[config.mk]
export PLATFORM = asap7
export DESIGN_NAME = player_ctrl
export DESIGN_NICKNAME = d
export VERILOG_FILES = /design/src/rtl/player_ctrl.sv
export SDC_FILE = /design/constraint.sdc
export NUM_CORES = 1
export LEC_CHECK = 0
export ABC_CLOCK_PERIOD_IN_PS = 240
export BUFFER_PORTS_ARGS = -buffer_cell BUFx2_ASAP7_75t_R
export CORE_MARGIN = 1.5
export CORE_UTILIZATION = 59
export CORNER = BC
export CTS_CLUSTER_DIAMETER = 40
export CTS_CLUSTER_SIZE = 30
export DETAILED_ROUTE_END_ITERATION = 8
export GPL_TIMING_DRIVEN = 0
export PLACE_DENSITY = 0.8
export SLEW_MARGIN = 20
export SYNTH_ARGS = -nofsm -noshare
export SYNTH_HDL_FRONTEND = slang
export SYNTH_SLANG_ARGS = --single-unit
[constraint.sdc]
# times in ps, capacitances in fF
create_clock -name gameclk -period 240 [get_ports gameclk]
set_input_delay 48 -clock gameclk [delete_from_list [all_inputs] [get_ports gameclk]]
set_output_delay 48 -clock gameclk [all_outputs]
set_load 2 [all_outputs]
[src/rtl/player_ctrl.sv]
// -----------------------------------------------------------------------------
// player_ctrl
//   Turns the raw left/right push-buttons into the 4-bit player column used by
//   the game core. Each button is synchronised and debounced. A press gives
//   one step. Holding the button auto-repeats. The column is clamped to the
//   playfield, and movement is frozen while lives == 0.
//
// Ports
//   gameclk    in  1  only clock, rising edge
//   clr        in  1  asynchronous active-high reset
//   btn_left   in  1  raw left button, 1 = pressed
//   btn_right  in  1  raw right button, 1 = pressed
//   lives      in  2  lives remaining, 0 = game over
//   plrpos     out 4  player column, 0..MAX_POS
//   moved      out 1  high for the one cycle after plrpos changed
//
// Handshake note: there is no valid/ready traffic here. plrpos is a level.
// moved is a single-cycle strobe that is aligned with the new plrpos value.
// -----------------------------------------------------------------------------
module player_ctrl #(
  parameter int DEBOUNCE_CYCLES = 4,
  parameter int REPEAT_DELAY    = 20,
  parameter int REPEAT_RATE     = 6,
  parameter int MAX_POS         = 13,
  parameter int START_POS       = 7
) (
  input  logic       gameclk,
  input  logic       clr,
  input  logic       btn_left,
  input  logic       btn_right,
  input  logic [1:0] lives,
  output logic [3:0] plrpos,
  output logic       moved
);

  localparam int DW   = $clog2(DEBOUNCE_CYCLES + 1);
  localparam int RMAX = (REPEAT_DELAY > REPEAT_RATE) ? REPEAT_DELAY : REPEAT_RATE;
  localparam int RW   = $clog2(RMAX + 1);

  typedef enum logic [1:0] {
    S_IDLE   = 2'd0,
    S_WAIT   = 2'd1,
    S_REPEAT = 2'd2
  } state_t;

  // Index 0 = left, index 1 = right.
  logic [1:0]    sync1, sync2, deb;
  logic [DW-1:0] dcnt [2];

  state_t        state, state_n;
  logic [RW-1:0] rcnt, rcnt_n;
  logic          dir, dir_n;       // 1 = right, 0 = left
  logic          step;
  logic [3:0]    pos_n;
  logic          moved_n;

  logic          one_held, held_dir, dir_held, alive;

  // ---------------------------------------------------------------------------
  // Two-flop synchroniser for both buttons
  // ---------------------------------------------------------------------------
  always_ff @(posedge gameclk or posedge clr) begin
    if (clr) begin
      sync1 <= 2'b00;
      sync2 <= 2'b00;
    end else begin
      sync1 <= {btn_right, btn_left};
      sync2 <= sync1;
    end
  end

  // ---------------------------------------------------------------------------
  // Debouncers. The counter tracks consecutive samples that disagree with the
  // accepted level. The level flips on the DEBOUNCE_CYCLES-th disagreeing
  // sample.
  // ---------------------------------------------------------------------------
  always_ff @(posedge gameclk or posedge clr) begin
    if (clr) begin
      deb <= 2'b00;
      for (int i = 0; i < 2; i++) dcnt[i] <= '0;
    end else begin
      for (int i = 0; i < 2; i++) begin
        if (sync2[i] == deb[i]) begin
          dcnt[i] <= '0;
        end else if (dcnt[i] == DW'(DEBOUNCE_CYCLES - 1)) begin
          deb[i]  <= sync2[i];
          dcnt[i] <= '0;
        end else begin
          dcnt[i] <= dcnt[i] + 1'b1;
        end
      end
    end
  end

  assign one_held = deb[0] ^ deb[1];
  assign held_dir = deb[1];
  assign dir_held = one_held && (held_dir == dir);
  assign alive    = (lives != 2'd0);

  // ---------------------------------------------------------------------------
  // FSM: state register
  // ---------------------------------------------------------------------------
  always_ff @(posedge gameclk or posedge clr) begin
    if (clr) begin
      state <= S_IDLE;
      rcnt  <= '0;
      dir   <= 1'b0;
    end else begin
      state <= state_n;
      rcnt  <= rcnt_n;
      dir   <= dir_n;
    end
  end

  // ---------------------------------------------------------------------------
  // FSM: next state
  // In WAIT and REPEAT, any change to the held pattern drops back to IDLE. A
  // direction reversal therefore costs one idle cycle before the new step.
  // ---------------------------------------------------------------------------
  always_comb begin
    state_n = state;
    rcnt_n  = rcnt;
    dir_n   = dir;
    step    = 1'b0;
    unique case (state)
      S_IDLE: begin
        if (one_held && alive) begin
          step    = 1'b1;
          dir_n   = held_dir;
          rcnt_n  = '0;
          state_n = S_WAIT;
        end
      end
      S_WAIT: begin
        if (!dir_held || !alive) begin
          state_n = S_IDLE;
          rcnt_n  = '0;
        end else if (rcnt == RW'(REPEAT_DELAY - 1)) begin
          step    = 1'b1;
          rcnt_n  = '0;
          state_n = S_REPEAT;
        end else begin
          rcnt_n  = rcnt + 1'b1;
        end
      end
      S_REPEAT: begin
        if (!dir_held || !alive) begin
          state_n = S_IDLE;
          rcnt_n  = '0;
        end else if (rcnt == RW'(REPEAT_RATE - 1)) begin
          step    = 1'b1;
          rcnt_n  = '0;
        end else begin
          rcnt_n  = rcnt + 1'b1;
        end
      end
      default: begin
        state_n = S_IDLE;
        rcnt_n  = '0;
      end
    endcase
  end

  // ---------------------------------------------------------------------------
  // FSM: outputs. The edge checks run before the +/-1, so a step at a
  // playfield edge is absorbed and the column cannot wrap.
  // ---------------------------------------------------------------------------
  always_comb begin
    pos_n   = plrpos;
    moved_n = 1'b0;
    if (step) begin
      if (dir_n && (plrpos != 4'(MAX_POS))) begin
        pos_n   = plrpos + 4'd1;
        moved_n = 1'b1;
      end else if (!dir_n && (plrpos != 4'd0)) begin
        pos_n   = plrpos - 4'd1;
        moved_n = 1'b1;
      end
    end
  end

  always_ff @(posedge gameclk or posedge clr) begin
    if (clr) begin
      plrpos <= 4'(START_POS);
      moved  <= 1'b0;
    end else begin
      plrpos <= pos_n;
      moved  <= moved_n;
    end
  end

endmodule

[asap7_excerpts/config.mk]
# Some lines of asap7/config.mk
# A value set with ?= is a default, which the design's own settings replace.
export DONT_USE_CELLS          = *x1p*_ASAP7* *xp*_ASAP7*
export DONT_USE_CELLS          += SDF* ICG*
export MIN_ROUTING_LAYER       ?= M2
export MIN_CLK_ROUTING_LAYER   ?= M4
export MAX_ROUTING_LAYER       ?= M7
[asap7_excerpts/tech.lef]
# Some lines of asap7/lef/asap7_tech_1x_201209.lef
LAYER M1
  TYPE ROUTING ;
  DIRECTION VERTICAL ;
  PITCH 0.036 ;
  WIDTH 0.018 ;
END M1
LAYER M2
  TYPE ROUTING ;
  DIRECTION HORIZONTAL ;
  WIDTH 0.018 ;
  PITCH 0.045 0.036 ;
END M2
LAYER M3
  TYPE ROUTING ;
  DIRECTION VERTICAL ;
  PITCH 0.036 ;
  WIDTH 0.018 ;
END M3
LAYER M4
  TYPE ROUTING ;
  DIRECTION HORIZONTAL ;
  PITCH 0.048 ;
  WIDTH 0.024 ;
END M4
LAYER M5
  TYPE ROUTING ;
  DIRECTION VERTICAL ;
  PITCH 0.048 ;
  WIDTH 0.024 ;
END M5
LAYER M6
  TYPE ROUTING ;
  DIRECTION HORIZONTAL ;
  PITCH 0.064 ;
  WIDTH 0.032 ;
END M6
LAYER M7
  TYPE ROUTING ;
  DIRECTION VERTICAL ;
  PITCH 0.064 ;
  WIDTH 0.032 ;
  TYPE ROUTING ;
  DIRECTION VERTICAL ;
END M7
# Some lines of asap7/lef/asap7sc7p5t_28_R_1x_220121a.lef
SITE asap7sc7p5t
  CLASS CORE ;
  SIZE 0.054 BY 0.270 ;
END asap7sc7p5t
[asap7_excerpts/setRC.tcl]
# Some lines of asap7/setRC.tcl
# kohm/um and fF/um, for estimates until the routed wires are extracted.
set_layer_rc -layer M2 -resistance 4.62311E-02 -capacitance 1.84542E-01
set_layer_rc -layer M3 -resistance 3.63251E-02 -capacitance 1.53955E-01
set_layer_rc -layer M4 -resistance 2.03083E-02 -capacitance 1.89434E-01
set_layer_rc -layer M5 -resistance 1.93005E-02 -capacitance 1.71593E-01
set_layer_rc -layer M6 -resistance 1.18619E-02 -capacitance 1.76146E-01
set_layer_rc -layer M7 -resistance 1.25311E-02 -capacitance 1.47030E-01
set_wire_rc -signal -resistance 3.23151E-02 -capacitance 1.73323E-01
set_wire_rc -clock -resistance 5.13971E-02 -capacitance 1.44549E-01
[asap7_excerpts/cells.lib]
/* Parts of the Liberty data used for synthesis and timing (excerpt, values as in the source). It
   holds, for a selection of cell families, the type with the most instances after synthesis (run
   1). It also covers part of the worst setup path after synthesis (run 1). Some of that path's arcs
   have their delay table, with only the index points near the path's slews and loads. Of an arc's
   conditions, only those that set its delay on the path are kept. Units and nominal conditions, the
   same in each file, are given once. Everything else is left out. */
/* asap7/lib/NLDM/asap7sc7p5t_AO_RVT_FF_nldm_211120.lib.gz */
library (asap7sc7p5t_AO_RVT_FF_nldm_211120) {
  delay_model : table_lookup;
  capacitive_load_unit (1,ff);
  leakage_power_unit : "1pW";
  time_unit : "1ps";
  voltage_unit : "1V";
  input_threshold_pct_fall : 50;
  input_threshold_pct_rise : 50;
  nom_temperature : 0;
  nom_voltage : 0.77;
  output_threshold_pct_fall : 50;
  output_threshold_pct_rise : 50;
  slew_lower_threshold_pct_fall : 10;
  slew_lower_threshold_pct_rise : 10;
  slew_upper_threshold_pct_fall : 90;
  slew_upper_threshold_pct_rise : 90;
  operating_conditions (PVT_0P77V_0C) {
    process : 1;
    temperature : 0;
    voltage : 0.77;
  }
  lu_table_template (delay_template_7x7_x1) {
    variable_1 : input_net_transition;
    variable_2 : total_output_net_capacitance;
  }
  cell (AO21x1_ASAP7_75t_R) {
    area : 0.08748;
    leakage_power () {
      value : 82.0151;
    }
    pin (Y) {
      direction : output;
      function : "(A1 * A2) + (B)";
      timing () {
        related_pin : "B";
        timing_sense : positive_unate;
        timing_type : combinational;
        when : "(!A1 * A2)";
        cell_fall (delay_template_7x7_x1) {
          index_1 ("5, 10");
          index_2 ("0.72, 1.44");
          values ( \
            "14.9859, 17.1689", \
            "16.1007, 18.2854" \
          );
        }
      }
    }
    pin (A1) {
      direction : input;
      capacitance : 0.620008;
    }
    pin (A2) {
      direction : input;
      capacitance : 0.634173;
    }
    pin (B) {
      direction : input;
      capacitance : 0.634463;
    }
  }
}
/* asap7/lib/NLDM/asap7sc7p5t_INVBUF_RVT_FF_nldm_220122.lib.gz */
library (asap7sc7p5t_INVBUF_RVT_FF_nldm_211120) {
  lu_table_template (delay_template_7x7_x1) {
    variable_1 : input_net_transition;
    variable_2 : total_output_net_capacitance;
  }
  cell (BUFx6f_ASAP7_75t_R) {
    area : 0.1458;
    pin (Y) {
      direction : output;
      function : "A";
      timing () {
        related_pin : "A";
        timing_sense : positive_unate;
        timing_type : combinational;
        cell_fall (delay_template_7x7_x1) {
          index_1 ("5, 10, 20");
          index_2 ("5.76, 11.52");
          values ( \
            "13.293, 16.0337", \
            "14.9841, 17.745", \
            "18.0847, 20.795" \
          );
        }
      }
    }
    pin (A) {
      direction : input;
      capacitance : 1.33316;
    }
  }
  cell (INVx1_ASAP7_75t_R) {
    area : 0.04374;
    leakage_power () {
      value : 32.6162;
    }
    pin (Y) {
      direction : output;
      function : "!A";
    }
    pin (A) {
      direction : input;
      capacitance : 0.683716;
    }
  }
  cell (INVx8_ASAP7_75t_R) {
    area : 0.1458;
    pin (Y) {
      direction : output;
      function : "!A";
      timing () {
        related_pin : "A";
        timing_sense : negative_unate;
        timing_type : combinational;
        cell_rise (delay_template_7x7_x1) {
          index_1 ("10, 20");
          index_2 ("5.76, 11.52");
          values ( \
            "6.68606, 8.97572", \
            "8.6711, 11.6708" \
          );
        }
      }
    }
    pin (A) {
      direction : input;
      capacitance : 5.12139;
    }
  }
}
/* asap7/lib/NLDM/asap7sc7p5t_OA_RVT_FF_nldm_211120.lib.gz */
library (asap7sc7p5t_OA_RVT_FF_nldm_211120) {
  lu_table_template (delay_template_7x7_x1) {
    variable_1 : input_net_transition;
    variable_2 : total_output_net_capacitance;
  }
  cell (OA211x2_ASAP7_75t_R) {
    area : 0.11664;
    pin (Y) {
      direction : output;
      function : "(A1 * B * C) + (A2 * B * C)";
      timing () {
        related_pin : "B";
        timing_sense : positive_unate;
        timing_type : combinational;
        when : "(A1 * A2 * C)";
        cell_fall (delay_template_7x7_x1) {
          index_1 ("20, 40, 80");
          index_2 ("1.44, 2.88");
          values ( \
            "30.2822, 33.1619", \
            "37.2423, 40.0897", \
            "48.6831, 51.7503" \
          );
        }
      }
    }
    pin (A1) {
      direction : input;
      capacitance : 0.541166;
    }
    pin (A2) {
      direction : input;
      capacitance : 0.570419;
    }
    pin (B) {
      direction : input;
      capacitance : 0.437017;
    }
    pin (C) {
      direction : input;
      capacitance : 0.447261;
    }
  }
}
/* asap7/lib/NLDM/asap7sc7p5t_SIMPLE_RVT_FF_nldm_211120.lib.gz */
library (asap7sc7p5t_SIMPLE_RVT_FF_nldm_250407) {
  lu_table_template (delay_template_7x7) {
    variable_1 : input_net_transition;
    variable_2 : total_output_net_capacitance;
  }
  cell (AND2x2_ASAP7_75t_R) {
    area : 0.08748;
    cell_leakage_power : 91.3895;
    leakage_power () {
      value : 91.3895;
    }
    pin (Y) {
      direction : output;
      function : "(A * B)";
    }
    pin (A) {
      direction : input;
      capacitance : 0.565527;
    }
    pin (B) {
      direction : input;
      capacitance : 0.577011;
    }
  }
  cell (AND3x1_ASAP7_75t_R) {
    area : 0.08748;
    pin (Y) {
      direction : output;
      function : "(A * B * C)";
      timing () {
        related_pin : "C";
        timing_sense : positive_unate;
        timing_type : combinational;
        cell_fall (delay_template_7x7) {
          index_1 ("10, 20");
          index_2 ("0.72, 1.44");
          values ( \
            "13.1027, 15.0537", \
            "15.9746, 17.9579" \
          );
        }
      }
    }
    pin (A) {
      direction : input;
      capacitance : 0.653322;
    }
    pin (B) {
      direction : input;
      capacitance : 0.612447;
    }
    pin (C) {
      direction : input;
      capacitance : 0.645417;
    }
  }
}
/* asap7/lib/NLDM/asap7sc7p5t_SEQ_RVT_FF_nldm_220123.lib */
library (asap7sc7p5t_SEQ_RVT_FF_nldm_220123) {
  lu_table_template (delay_template_7x7) {
    variable_1 : input_net_transition;
    variable_2 : total_output_net_capacitance;
  }
  cell (DFFASRHQNx1_ASAP7_75t_R) {
    area : 0.37908;
    leakage_power () {
      value : 190.671;
    }
    pin (QN) {
      direction : output;
      function : "IQN";
      timing () {
        related_pin : "CLK";
        timing_sense : non_unate;
        timing_type : rising_edge;
        cell_fall (delay_template_7x7) {
          index_1 ("5, 10");
          index_2 ("2.88, 5.76, 11.52");
          values ( \
            "46.7566, 56.3899, 71.9257", \
            "48.2945, 57.9249, 73.4601" \
          );
        }
      }
    }
    pin (CLK) {
      direction : input;
      capacitance : 0.503152;
    }
    pin (D) {
      direction : input;
      capacitance : 0.623429;
    }
    pin (RESETN) {
      direction : input;
      capacitance : 0.802909;
    }
    pin (SETN) {
      direction : input;
      capacitance : 1.16446;
    }
    ff (IQN,IQNN) {
      clear : "!SETN";
      clocked_on : "CLK";
      next_state : "!D";
      preset : "!RESETN";
    }
  }
}
The excerpt's cells in the synthesized netlist (run 1)
{"cell_type": "DFFASRHQNx1", "n": 25, "area_um2": 9.477}
{"cell_type": "INVx1", "n": 18, "area_um2": 0.787}
{"cell_type": "AO21x1", "n": 10, "area_um2": 0.875}
{"cell_type": "AND2x2", "n": 8, "area_um2": 0.700}
{"cell_type": "OA211x2", "n": 6, "area_um2": 0.700}
{"cell_type": "AND3x1", "n": 6, "area_um2": 0.525}
{"cell_type": "BUFx6f", "n": 3, "area_um2": 0.437}
{"cell_type": "INVx8", "n": 1, "area_um2": 0.146}
{"cell_type": "types not in the excerpt (24)", "n": 61, "area_um2": 6.648}
{"cell_type": "all cells", "n": 138, "area_um2": 20.295}

Worst setup path after synthesis (run 1), arc by arc
No wires, ideal clock.
{"block": "synth_launch", "path_kind": "register to register", "launch_clock_arrival_ps": 0.0}
{"cell_type": "DFFASRHQNx1", "arc": "CLK -> QN", "edges": "rise -> fall", "input_slew_ps": 0.0, "fanout": 5, "load_cap_fF": 4.55, "cell_delay_ps": 50.8}
{"cell_type": "OA211x2", "arc": "B -> Y", "edges": "fall -> fall", "input_slew_ps": 34.7, "fanout": 3, "load_cap_fF": 2.29, "cell_delay_ps": 37.1}
{"cell_type": "AND3x1", "arc": "C -> Y", "edges": "fall -> fall", "input_slew_ps": 13.5, "fanout": 1, "load_cap_fF": 0.63, "cell_delay_ps": 13.9}
{"cell_type": "AO21x1", "arc": "B -> Y", "edges": "fall -> fall", "input_slew_ps": 6.0, "fanout": 1, "load_cap_fF": 1.33, "cell_delay_ps": 17.1}
{"cell_type": "BUFx6f", "arc": "A -> Y", "edges": "fall -> fall", "input_slew_ps": 10.4, "fanout": 9, "load_cap_fF": 9.85, "cell_delay_ps": 17.1}
{"cell_type": "INVx8", "arc": "A -> Y", "edges": "fall -> rise", "input_slew_ps": 11.8, "fanout": 7, "load_cap_fF": 4.80, "cell_delay_ps": 6.6}
{"cell_type": "AND4x1", "arc": "D -> Y", "edges": "rise -> rise", "input_slew_ps": 7.4, "fanout": 1, "load_cap_fF": 0.61, "cell_delay_ps": 21.4}
{"cell_type": "OA21x2", "arc": "A1 -> Y", "edges": "rise -> rise", "input_slew_ps": 10.2, "fanout": 1, "load_cap_fF": 0.65, "cell_delay_ps": 15.9}
{"cell_type": "OR3x2", "arc": "A -> Y", "edges": "rise -> rise", "input_slew_ps": 6.7, "fanout": 1, "load_cap_fF": 0.62, "cell_delay_ps": 10.8}
{"block": "synth_capture", "t_arrival_ps": 190.7, "t_required_ps": 225.5, "path_slack_ps": 34.8}

==> results of run 1 <==
-- report_power, final --
part	total (uW)	internal, uW	switching, uW	leakage (uW)
clock network	71.5	20.2	51.3	0.000196
logic	451	225	226	0.00809
registers	237	191	46.5	0.00277
total	760	436	324	0.0111
-- area by class of cell --
class,count,share of cell area [%]
sequential,25,40.15
multi-input combinational,87,38.97
tap,42,5.188
tie,25,4.632
inverter,20,4.200
timing repair buffer,10,3.088
buffer,5,2.471
clock buffer,3,0.9265
clock inverter,1,0.3706
-- per-layer routing --
metal | global-route usage (%) | wire, um | vias to the layer above
M1 | - | - | 518
M2 | 10.51 | 116 | 765
M3 | 10.56 | 170 | 54
M4 | 1.834 | 24 | 4
M5 | 1.293 | 4 | 0
M6 | 0 | 0 | 0
M7 | 0 | 0 | -
-- cell usage in the layout (no fill, tap or decap), drive strengths merged --
master      n
OA21        6
AND4        4
OR5         1
OR4         1
OAI22       1
AO21       11
AOI21       7
DFFASRHQN  25
AND5        3
OR3         8
NOR3        2
OAI21       1
OA211       6
AND2        8
XOR2        5
INV        21
BUF        18
XNOR2       2
AO221       1
AND3        6
TIEHI      25
AO22        1
OR2         2
NOR2        6
NAND2       5
-- registers in the layout, summed over array words and instances (netlist names), 2 cells and up --
signal and cells:
plrpos 4, rcnt 5, dcnt 6, deb 2
state 2, sync1 2, sync2 2
-- through the flow --
step	util (%)	total power, uW	hold WS, ps
floorplan	-	638.6	30.83
global placement	70.46	682.2	31.13
detailed placement	70.46	689.9	31.68
CTS	71.38	760.2	5.283
global route	71.38	784.1	3.122
finish	71.38	759.8	5.768
-- logic make-up after synthesis --
logic type             Yosys count
other                            1
AND/OR/NAND/NOR                 46
XOR/XNOR                         7
flip-flops                      25
AO/OA/AOI/OAI                   34
buffers and inverters           25
-- how the worst max path moves through the flow --
stage	startpoint	to	slack, ps	depth (start not counted)
floorplan	state[0]	plrpos[2]	35	8
global placement	state[0]	plrpos[2]	27	8
detailed placement	state[0]	plrpos[2]	26	8
CTS	state[0]	plrpos[2]	20	8
global route	state[0]	plrpos[2]	14	8
finish	state[0]	plrpos[2]	20	8
==> summary.txt, run 1 <==
STA
  – Highest clock rate: 4549 MHz
  – Skew final: 3.940 ps
  – Final Hold Fails: 0
  – RSZ-0062 raised after global routing: no
  – Final min period: 219.8 ps
  – Final period utilization: 91.59%
  – Rel. slew slack: 48.74%
  – Worst-Margin Slew: 164.0 ps
  – Setup tns final: 0 ps
  – Slew Viols, Final: 0
  – Final worst slack: 20.18 ps
  – Final setup vio count: 0

Setup path
  – Worst reg-to-reg setup slack: 20 ps
  – Worst R2R End: plrpos[2]
  – Start of the worst register-to-register path: state[0]
  – R2r worst-path depth: 8
  – Worst-path fanout max: 9
  – CP required: 267 ps
  – Family with the most delay on the worst path: compound AO/OA/AOI/OAI gates
  – CP max-delay cell: DFFASRHQNx1
  – Critical path, cell by cell: OA211x2 > AND3x1 > AO21x1 > BUFx6f > INVx8 > AND4x1 > OA21x2 > OR3x2
  – CP bufs+invs: 2
  – CP endpoint kind: register
  – CP Class: register to register
  – Critical path launch point type: register
  – Crit path largest cell delay: 61 ps
  – CP arrival: 247 ps

Floorplan
  – Cell Rows: 21
  – Die ar.: 78.59 um^2
  – Die Height: 8.865 um
  – Ports: 11
  – Initial Util: 61.38%
  – Die width: 8.865 um
  – Core area: 33.07 um^2

Pwr
  – Maximum VDD drop: 0.01910 V
  – Lkg Pwr: 0.01105 uW
  – Pwr/cell area: 32190 mW/mm^2

Finish
  – Final instance area: 23.61 um^2
  – Ant. Diodes: 0
  – Layout cell share with drive strength beyond 1: 30.68%
  – Area Overhead vs Synth: 16.31%
  – Area used by multi-input combinational logic: 9.200 um^2
  – Finished Layout Cells: 218
  – Post-layout net count: 183
  – Storage cell area: 9.477 um^2
  – FILL cells: 176

Clocking
  – Post-CTS sizing: 0
  – Clock Path Buffers: 2
  – Clock transition at path regs: 32 ps
  – TritonCTS clock tree: done
  – Hold Buf Count CTS: 0
  – Setup Fix Bufs, Post-CTS: 0
  – CTS buffer count: 3
  – Worst skew pair latency: 38 ps
  – Clock sink count: 25
  – H-tree Lvls: 1
  – Clk root buf: BUFx2

Placement
  – Final Wtd Congestion: 0.5022
  – Placed cells: 214
  – Pre-CTS setup slack: 25.61 ps
  – Port Buffers: 10
  – Post-DP HPWL: 240.3 um
  – Cell Area, Placed: 23.30 um^2

Logic synthesis
  – Seq cells post-synth: 25
  – Syn_area_per_cell: 0.1471 um^2
  – Synth cell count leaders: DFFASRHQNx1 (25), INVx1 (18), AO21x1 (10)
  – Largest family of logic cells by synthesized area: simple AND/OR/NAND/NOR gates
  – Yosys top cell area share: 46.70%
  – Syn Inst Count: 138
  – Main synth FF type: DFFASRHQNx1
  – Compound-Gate Fraction of Synth Area: 17.96%
  – Mapped Area: 20.30 um^2
  – Count leader, synth: DFFASRHQNx1
  – Fraction of registers with async set/reset: 100.0%
  – Sequential area share after synthesis: 46.70%
  – Xor and xnor area share after synthesis: 5.603%
  – Adder-Cell Fraction of Synth Area: 0%
  – Area contributors post-synth: DFFASRHQNx1 (47%), AO21x1 (4.3%), AOI21x1 (4.0%)
  – Yosys warning total: 1
  – Simple logic cell fraction of the synthesized area: 21.77%
  – Yosys top cell by area: DFFASRHQNx1
  – Post-synthesis cell type count: 32

Min path
  – Hold crit path type: input pin to register
  – Min-delay src: btn_right
  – Endpoint, Worst Hold: sync1[1]
  – Hold Path Stages: 1

Detailed routing
  – WL final: 317 um
  – Initial DRC Count: 16
  – Drt drc: 0
  – DRT Pass-1 Iters: 2
  – Vias per inst: 6.151
  – Vias: 1341
  – Wirelength per Cell: 1.454 um
  – Detail Route Antenna Nets: 0

Global route
  – Largest net degree at the start of global routing: 26
  – GR Overflow Total: 0
  – Vias in the first global route: 1265
  – First-pass GRT wire length: 527 um
  – All-Layer GR Usage: 4.979%

Job
  – Max cap viols: 0

Status
  – Status: complete, no violations
No activity file was read; power rests on OpenSTA's default activity.
==> inputs of run 2 (changes only) <==
--- a/config.mk
+++ b/config.mk
@@ -5,9 +5,8 @@
 export SDC_FILE = /design/constraint.sdc
 export NUM_CORES = 1
 export LEC_CHECK = 0
-export ABC_CLOCK_PERIOD_IN_PS = 240
 export BUFFER_PORTS_ARGS = -buffer_cell BUFx2_ASAP7_75t_R
-export CORE_MARGIN = 1.5
+export CORE_MARGIN = 1
 export CORE_UTILIZATION = 59
 export CORNER = BC
 export CTS_CLUSTER_DIAMETER = 40
==> run 2 against run 1 <==
  * Final area unchanged
  * Setup slack got worse by 0.10 ps
  * Sequential cell count unchanged
  * Register-to-register slack about the same
  * Global-route usage is 1.9 points higher
  * Largest cell class unchanged
  * Via count grew 0.45%
  * Critical path type unchanged
==> summary.txt, run 2 (synthesized netlist as in run 1, its figures left out) <==
STA
  – Final min period: 219.9 ps (was 219.8 ps)
  – Highest clock rate: 4547 MHz (was 4549 MHz)
  – Skew final: 3.749 ps (was 3.940 ps)
  – Final setup vio count: 0 (unchanged)
  – Final Hold Fails: 0 (unchanged)
  – Final period utilization: 91.64% (was 91.59%)
  – RSZ-0062 raised after global routing: no (unchanged)
  – Setup tns final: 0 ps (unchanged)
  – Worst-Margin Slew: 158.7 ps (was 164.0 ps)
  – Rel. slew slack: 50.42% (was 48.74%)
  – Slew Viols, Final: 0 (unchanged)

Detailed routing
  – WL final: 309 um (was 317 um)
  – Initial DRC Count: 23 (was 16)
  – Wirelength per Cell: 1.417 um (was 1.454 um)
  – DRT Pass-1 Iters: 2 (unchanged)
  – Detail Route Antenna Nets: 0 (unchanged)
  – DR WL M3: 163 um (was 170 um)
  – M2 Wirelength: 114 um (was 116 um)
  – Vias per inst: 6.179 (was 6.151)
  – DR WL M4: 21 um (was 24 um)
  – Drt drc: 0 (unchanged)
  – Vias: 1347 (was 1341)

Pwr
  – Switching portion of total power: 42.68% (was 42.62%)
  – Pwr/cell area: 32220 mW/mm^2 (was 32190 mW/mm^2)
  – P_int: 435.9 uW (was 436.0 uW)
  – Combinational Power Share: 59.6% (was 59.3%)
  – Sw power: 324.6 uW (was 323.8 uW)
  – Clk pwr share: 9.2% (was 9.4%)
  – Maximum VDD drop: 0.01707 V (was 0.01910 V)
  – Seq pwr share: 31.2% (was 31.3%)
  – Lkg Pwr: 0.01105 uW (unchanged)

Setup path
  – Crit path largest cell delay: 60 ps (was 61 ps)
  – Critical path, cell by cell: OA211x2 > AND3x1 > AO21x1 > BUFx6f > INVx8 > AND4x1 > OA21x2 > OR3x2 (unchanged)
  – CP endpoint kind: register (unchanged)
  – Worst-path fanout max: 9 (unchanged)
  – Family with the most delay on the worst path: compound AO/OA/AOI/OAI gates (unchanged)
  – CP Class: register to register (unchanged)
  – Critical path launch point type: register (unchanged)
  – CP required: 266 ps (was 267 ps)
  – CP arrival: 246 ps (was 247 ps)
  – CP max-delay cell: DFFASRHQNx1 (unchanged)
  – CP bufs+invs: 2 (unchanged)

Floorplan
  – Core area: 33.07 um^2 (unchanged)
  – Die width: 7.865 um (was 8.865 um)
  – Die ar.: 61.86 um^2 (was 78.59 um^2)
  – Ports: 11 (unchanged)
  – Cell Rows: 21 (unchanged)
  – Die Height: 7.865 um (was 8.865 um)
  – Initial Util: 61.38% (unchanged)

Finish
  – Post-layout net count: 183 (unchanged)
  – Layout cell share with drive strength beyond 1: 30.68% (unchanged)
  – Final instance area: 23.61 um^2 (unchanged)
  – Biggest registers after layout: dcnt: 6 flops, rcnt: 5 flops, plrpos: 4 flops (unchanged)
  – Largest reg by FF count: dcnt (unchanged)
  – Finished Core Util: 71.38% (unchanged)
  – Max reg flops: 6 (unchanged)
  – Area Overhead vs Synth: 16.31% (unchanged)
  – Most frequent cells in the layout: DFFASRHQNx1 (25), TIEHIx1 (25), INVx1 (18) (unchanged)
  – Ant. Diodes: 0 (unchanged)

Clocking
  – Worst skew pair latency: 38 ps (about the same)
  – Post-CTS sizing: 0 (unchanged)
  – Hold Buf Count CTS: 0 (unchanged)
  – Setup Fix Bufs, Post-CTS: 0 (unchanged)
  – CTS buffer count: 3 (unchanged)
  – H-tree Lvls: 1 (unchanged)
  – Clk root buf: BUFx2 (unchanged)
  – Clock transition at path regs: 32 ps (about the same)
  – Clock sink count: 25 (unchanged)
  – Clock Path Buffers: 2 (unchanged)
  – TritonCTS clock tree: done (unchanged)

Status
  – Status: complete, no violations (unchanged)

Global route
  – All-Layer GR Usage: 6.833% (was 4.979%)
  – GR Overflow Total: 0 (unchanged)
  – Largest net degree at the start of global routing: 26 (unchanged)
  – Vias in the first global route: 1295 (was 1265)
  – First-pass GRT wire length: 546 um (was 527 um)

Placement
  – Cell Area, Placed: 23.30 um^2 (unchanged)
  – Port Buffers: 10 (unchanged)
  – Final Wtd Congestion: 0.4836 (was 0.5022)
  – Post-DP HPWL: 224.7 um (was 240.3 um)

Min path
  – Hold crit path type: input pin to register (unchanged)

Job
  – Max cap viols: 0 (unchanged)
-- run 2: cell counts in the layout (fill, tap and decap cells not counted) --
No cell type changed its count.
-- run 2: through the flow --
step	setup slack, ps	total power, uW	hold WS [ps]	cells
5_1_grt	15.89	785.1	3.690	218
2_1_floorplan	34.81	638.6	30.83	162
3_3_place_gp	28.26	681.7	31.18	214
3_5_place_dp	26.16	689.1	31.52	214
6_report	20.07	760.6	5.483	218
4_1_cts	19.92	760.1	4.956	218
-- run 2: power groups by stage --
stage | clock network (uW) | registers, uW | logic, uW
floorplan | 0 | 237 | 402
global placement | 0 | 240 | 441
detailed placement | 0 | 242 | 447
CTS | 71.9 | 238 | 450
global route | 75.2 | 241 | 469
finish | 69.9 | 238 | 453
-- run 2: worst reg2reg max path: stages, from the launching register on --
cell and delay, ps:
DFFASRHQNx1 60, OA211x2 39, AND3x1 15, AO21x1 18, BUFx6f 18, INVx8 8
AND4x1 23, OA21x2 16, OR3x2 11
-- run 2: cell type report --
type | instances | area (um^2)
repair buffers | 10 | 0.7290
fillers | 171 | 9.462
clock buffers | 3 | 0.2187
flip-flops and latches | 25 | 9.477
clock inverters | 1 | 0.08748
plain buffers | 5 | 0.5832
multi-input cells | 87 | 9.200
well taps | 42 | 1.225
inverters | 20 | 0.9914
tie cells | 25 | 1.094
-- run 2: final timing paths --
kind / from / to / slack, ps / depth (start not counted)
setup / recovery: state[0] / plrpos[2] / 20 / 8
hold / removal: btn_right / sync1[1] / 5 / 1
setup reg to reg: state[0] / plrpos[2] / 20 / 8
hold reg to reg: sync1[0] / sync2[0] / 32 / 1
max in group asynchronous: clr / plrpos[1] / 135 / 2
min in group asynchronous: clr / dcnt[1] / 44 / 2
-- run 2: per-layer routing --
layer  GRT usage [%]  vias up  part of all wire [%]
M2             15.14      729                    37
M7                 0        -                     0
M1                 -      519                     -
M5             2.378        0                   2.9
M4             1.528       12                   6.8
M6                 0        0                     0
M3             14.41       87                    53
==> inputs of run 3 (changes only) <==
--- a/config.mk
+++ b/config.mk
@@ -7,13 +7,13 @@
 export LEC_CHECK = 0
 export BUFFER_PORTS_ARGS = -buffer_cell BUFx2_ASAP7_75t_R
 export CORE_MARGIN = 1
-export CORE_UTILIZATION = 59
+export CORE_UTILIZATION = 50
 export CORNER = BC
 export CTS_CLUSTER_DIAMETER = 40
 export CTS_CLUSTER_SIZE = 30
 export DETAILED_ROUTE_END_ITERATION = 8
 export GPL_TIMING_DRIVEN = 0
-export PLACE_DENSITY = 0.8
+export PLACE_DENSITY = 0.7
 export SLEW_MARGIN = 20
 export SYNTH_ARGS = -nofsm -noshare
 export SYNTH_HDL_FRONTEND = slang
==> run 3 against run 2 <==
  * Die area up 13%
  * Largest power group unchanged
  * Register-to-register slack gained 3 ps
  * Wire length is 1.3% lower
  * Critical path type unchanged
==> summary.txt, run 3 (synthesized netlist as in run 1, its figures left out) <==
Pwr
  – Maximum VDD drop: 0.008429 V (was 0.01707 V)
  – P_int: 435.8 uW (was 435.9 uW)
  – Sw power: 320.9 uW (was 324.6 uW)
  – Clk pwr share: 9.2% (about the same)
  – Switching portion of total power: 42.40% (was 42.68%)
  – Seq pwr share: 31.4% (was 31.2%)
  – Pwr/cell area: 31900 mW/mm^2 (was 32220 mW/mm^2)
  – Combinational Power Share: 59.4% (was 59.6%)
  – Design Power: 756.8 uW (was 760.6 uW)
  – Lkg Pwr: 0.01105 uW (unchanged)

STA
  – Skew final: 3.816 ps (was 3.749 ps)
  – Final min period: 217.2 ps (was 219.9 ps)
  – Final Hold Fails: 0 (unchanged)
  – Final period utilization: 90.49% (was 91.64%)
  – Highest clock rate: 4604 MHz (was 4547 MHz)
  – Setup tns final: 0 ps (unchanged)
  – Final hold slack: 5.837 ps (was 5.483 ps)
  – Final worst slack: 22.82 ps (was 20.07 ps)
  – Slew Viols, Final: 0 (unchanged)
  – Worst-Margin Slew: 158.6 ps (was 158.7 ps)
  – RSZ-0062 raised after global routing: no (unchanged)
  – Rel. slew slack: 50.44% (was 50.42%)
  – Final setup vio count: 0 (unchanged)

Clocking
  – Clk root buf: BUFx2 (unchanged)
  – Worst skew pair latency: 37 ps (was 38 ps)
  – H-tree Lvls: 1 (unchanged)
  – Clock transition at path regs: 33 ps (was 32 ps)
  – Setup Fix Bufs, Post-CTS: 0 (unchanged)
  – Clock sink count: 25 (unchanged)
  – Clock Path Buffers: 2 (unchanged)
  – TritonCTS clock tree: done (unchanged)
  – CTS buffer count: 3 (unchanged)
  – Post-CTS sizing: 0 (unchanged)
  – Hold Buf Count CTS: 0 (unchanged)

Finish
  – FILL cells: 235 (was 171)
  – Largest reg by FF count: dcnt (unchanged)
  – Finished Core Util: 60.46% (was 71.38%)
  – Biggest registers after layout: dcnt: 6 flops, rcnt: 5 flops, plrpos: 4 flops (unchanged)
  – Max reg flops: 6 (unchanged)
  – Layout cell share with drive strength beyond 1: 30.68% (unchanged)
  – Post-layout net count: 183 (unchanged)
  – Area Overhead vs Synth: 16.88% (was 16.31%)
  – Most frequent cells in the layout: DFFASRHQNx1 (25), TIEHIx1 (25), INVx1 (18) (unchanged)
  – Ant. Diodes: 0 (unchanged)

Setup path
  – CP Class: register to register (unchanged)
  – Worst-path fanout max: 9 (unchanged)
  – Critical path launch point type: register (unchanged)
  – CP required: 268 ps (was 266 ps)
  – Start of the worst register-to-register path: state[0] (unchanged)
  – Worst R2R End: plrpos[2] (unchanged)
  – Worst reg-to-reg setup slack: 23 ps (was 20 ps)
  – CP arrival: 245 ps (was 246 ps)
  – R2r worst-path depth: 8 (unchanged)
  – CP endpoint kind: register (unchanged)

Status
  – Status: complete, no violations (unchanged)

Detailed routing
  – Vias: 1289 (was 1347)
  – Drt drc: 0 (unchanged)
  – Vias per inst: 5.806 (was 6.179)
  – Wirelength per Cell: 1.374 um (was 1.417 um)
  – Detail Route Antenna Nets: 0 (unchanged)
  – Initial DRC Count: 15 (was 23)
  – DRT Pass-1 Iters: 3 (was 2)
  – WL final: 305 um (was 309 um)

Floorplan
  – Die ar.: 70.07 um^2 (was 61.86 um^2)
  – Initial Util: 51.73% (was 61.38%)
  – Cell Rows: 23 (was 21)
  – Ports: 11 (unchanged)
  – Die Height: 8.371 um (was 7.865 um)
  – Core area: 39.23 um^2 (was 33.07 um^2)
  – Die width: 8.371 um (was 7.865 um)

Placement
  – Final Wtd Congestion: 0.4843 (was 0.4836)
  – Pre-CTS setup slack: 27.04 ps (was 26.16 ps)
  – Port Buffers: 10 (unchanged)
  – Post-DP HPWL: 234.8 um (was 224.7 um)

Global route
  – All-Layer GR Usage: 5.822% (was 6.833%)
  – GR Overflow Total: 0 (unchanged)
  – Largest net degree at the start of global routing: 26 (unchanged)
  – First-pass GRT wire length: 524 um (was 546 um)
  – Vias in the first global route: 1303 (was 1295)

Min path
  – Hold Path Stages: 1 (unchanged)
  – Min-delay src: btn_right (unchanged)
  – Endpoint, Worst Hold: sync1[1] (unchanged)
  – Hold crit path type: input pin to register (unchanged)

Job
  – Max cap viols: 0 (unchanged)
-- run 3: final cells by class --
class	count	area, um^2	share of cell area, %
clock inverters	1	0.08748	0.3688
inverters	20	0.9914	4.179
plain buffers	5	0.5832	2.459
well taps	46	1.341	5.655
flip-flops and latches	25	9.477	39.95
tie cells	25	1.094	4.610
multi-input cells	87	9.200	38.78
clock buffers	3	0.2187	0.9219
repair buffers	10	0.7290	3.073
-- run 3: worst max-delay path by stage --
stage / from / end / slack, ps
after floorplan: state[0] / plrpos[2] / 35
after global placement: state[0] / plrpos[2] / 27
after detailed placement: state[0] / plrpos[2] / 27
after CTS: state[0] / plrpos[2] / 23
after global routing: deb[1] / rcnt[4] / 18
final: state[0] / plrpos[2] / 23
-- run 3: per-stage QoR --
step	cells	cell area, um^2
final	222	23.72
after global routing	222	23.72
after CTS	222	23.72
after detailed placement	218	23.42
after global placement	218	23.42
after floorplan	162	21.35
-- run 3: power by group through the flow --
stage          registers (uW)  logic (uW)  clock network [uW]
3_5_place_dp              243         448                   0
5_1_grt                   241         469                75.3
3_3_place_gp              241         443                   0
4_1_cts                   239         450                72.9
6_report                  238         449                69.8
2_1_floorplan             237         402                   0
-- run 3: metal layers --
layer,up-vias,wire length [um],GRT usage (%)
M1,518,-,-
M4,10,17,1.815
M2,719,113,12.10
M5,0,5,1.461
M3,42,169,12.86
M6,0,0,0
M7,-,0,0
-- run 3: critical path, cell delays in order, from the launching register on --
cell and delay, ps:
DFFASRHQNx1 61, OA211x2 39, AND3x1 14, AO21x1 18
BUFx6f 17, INVx8 7, AND4x1 22, OA21x2 16
OR3x2 11
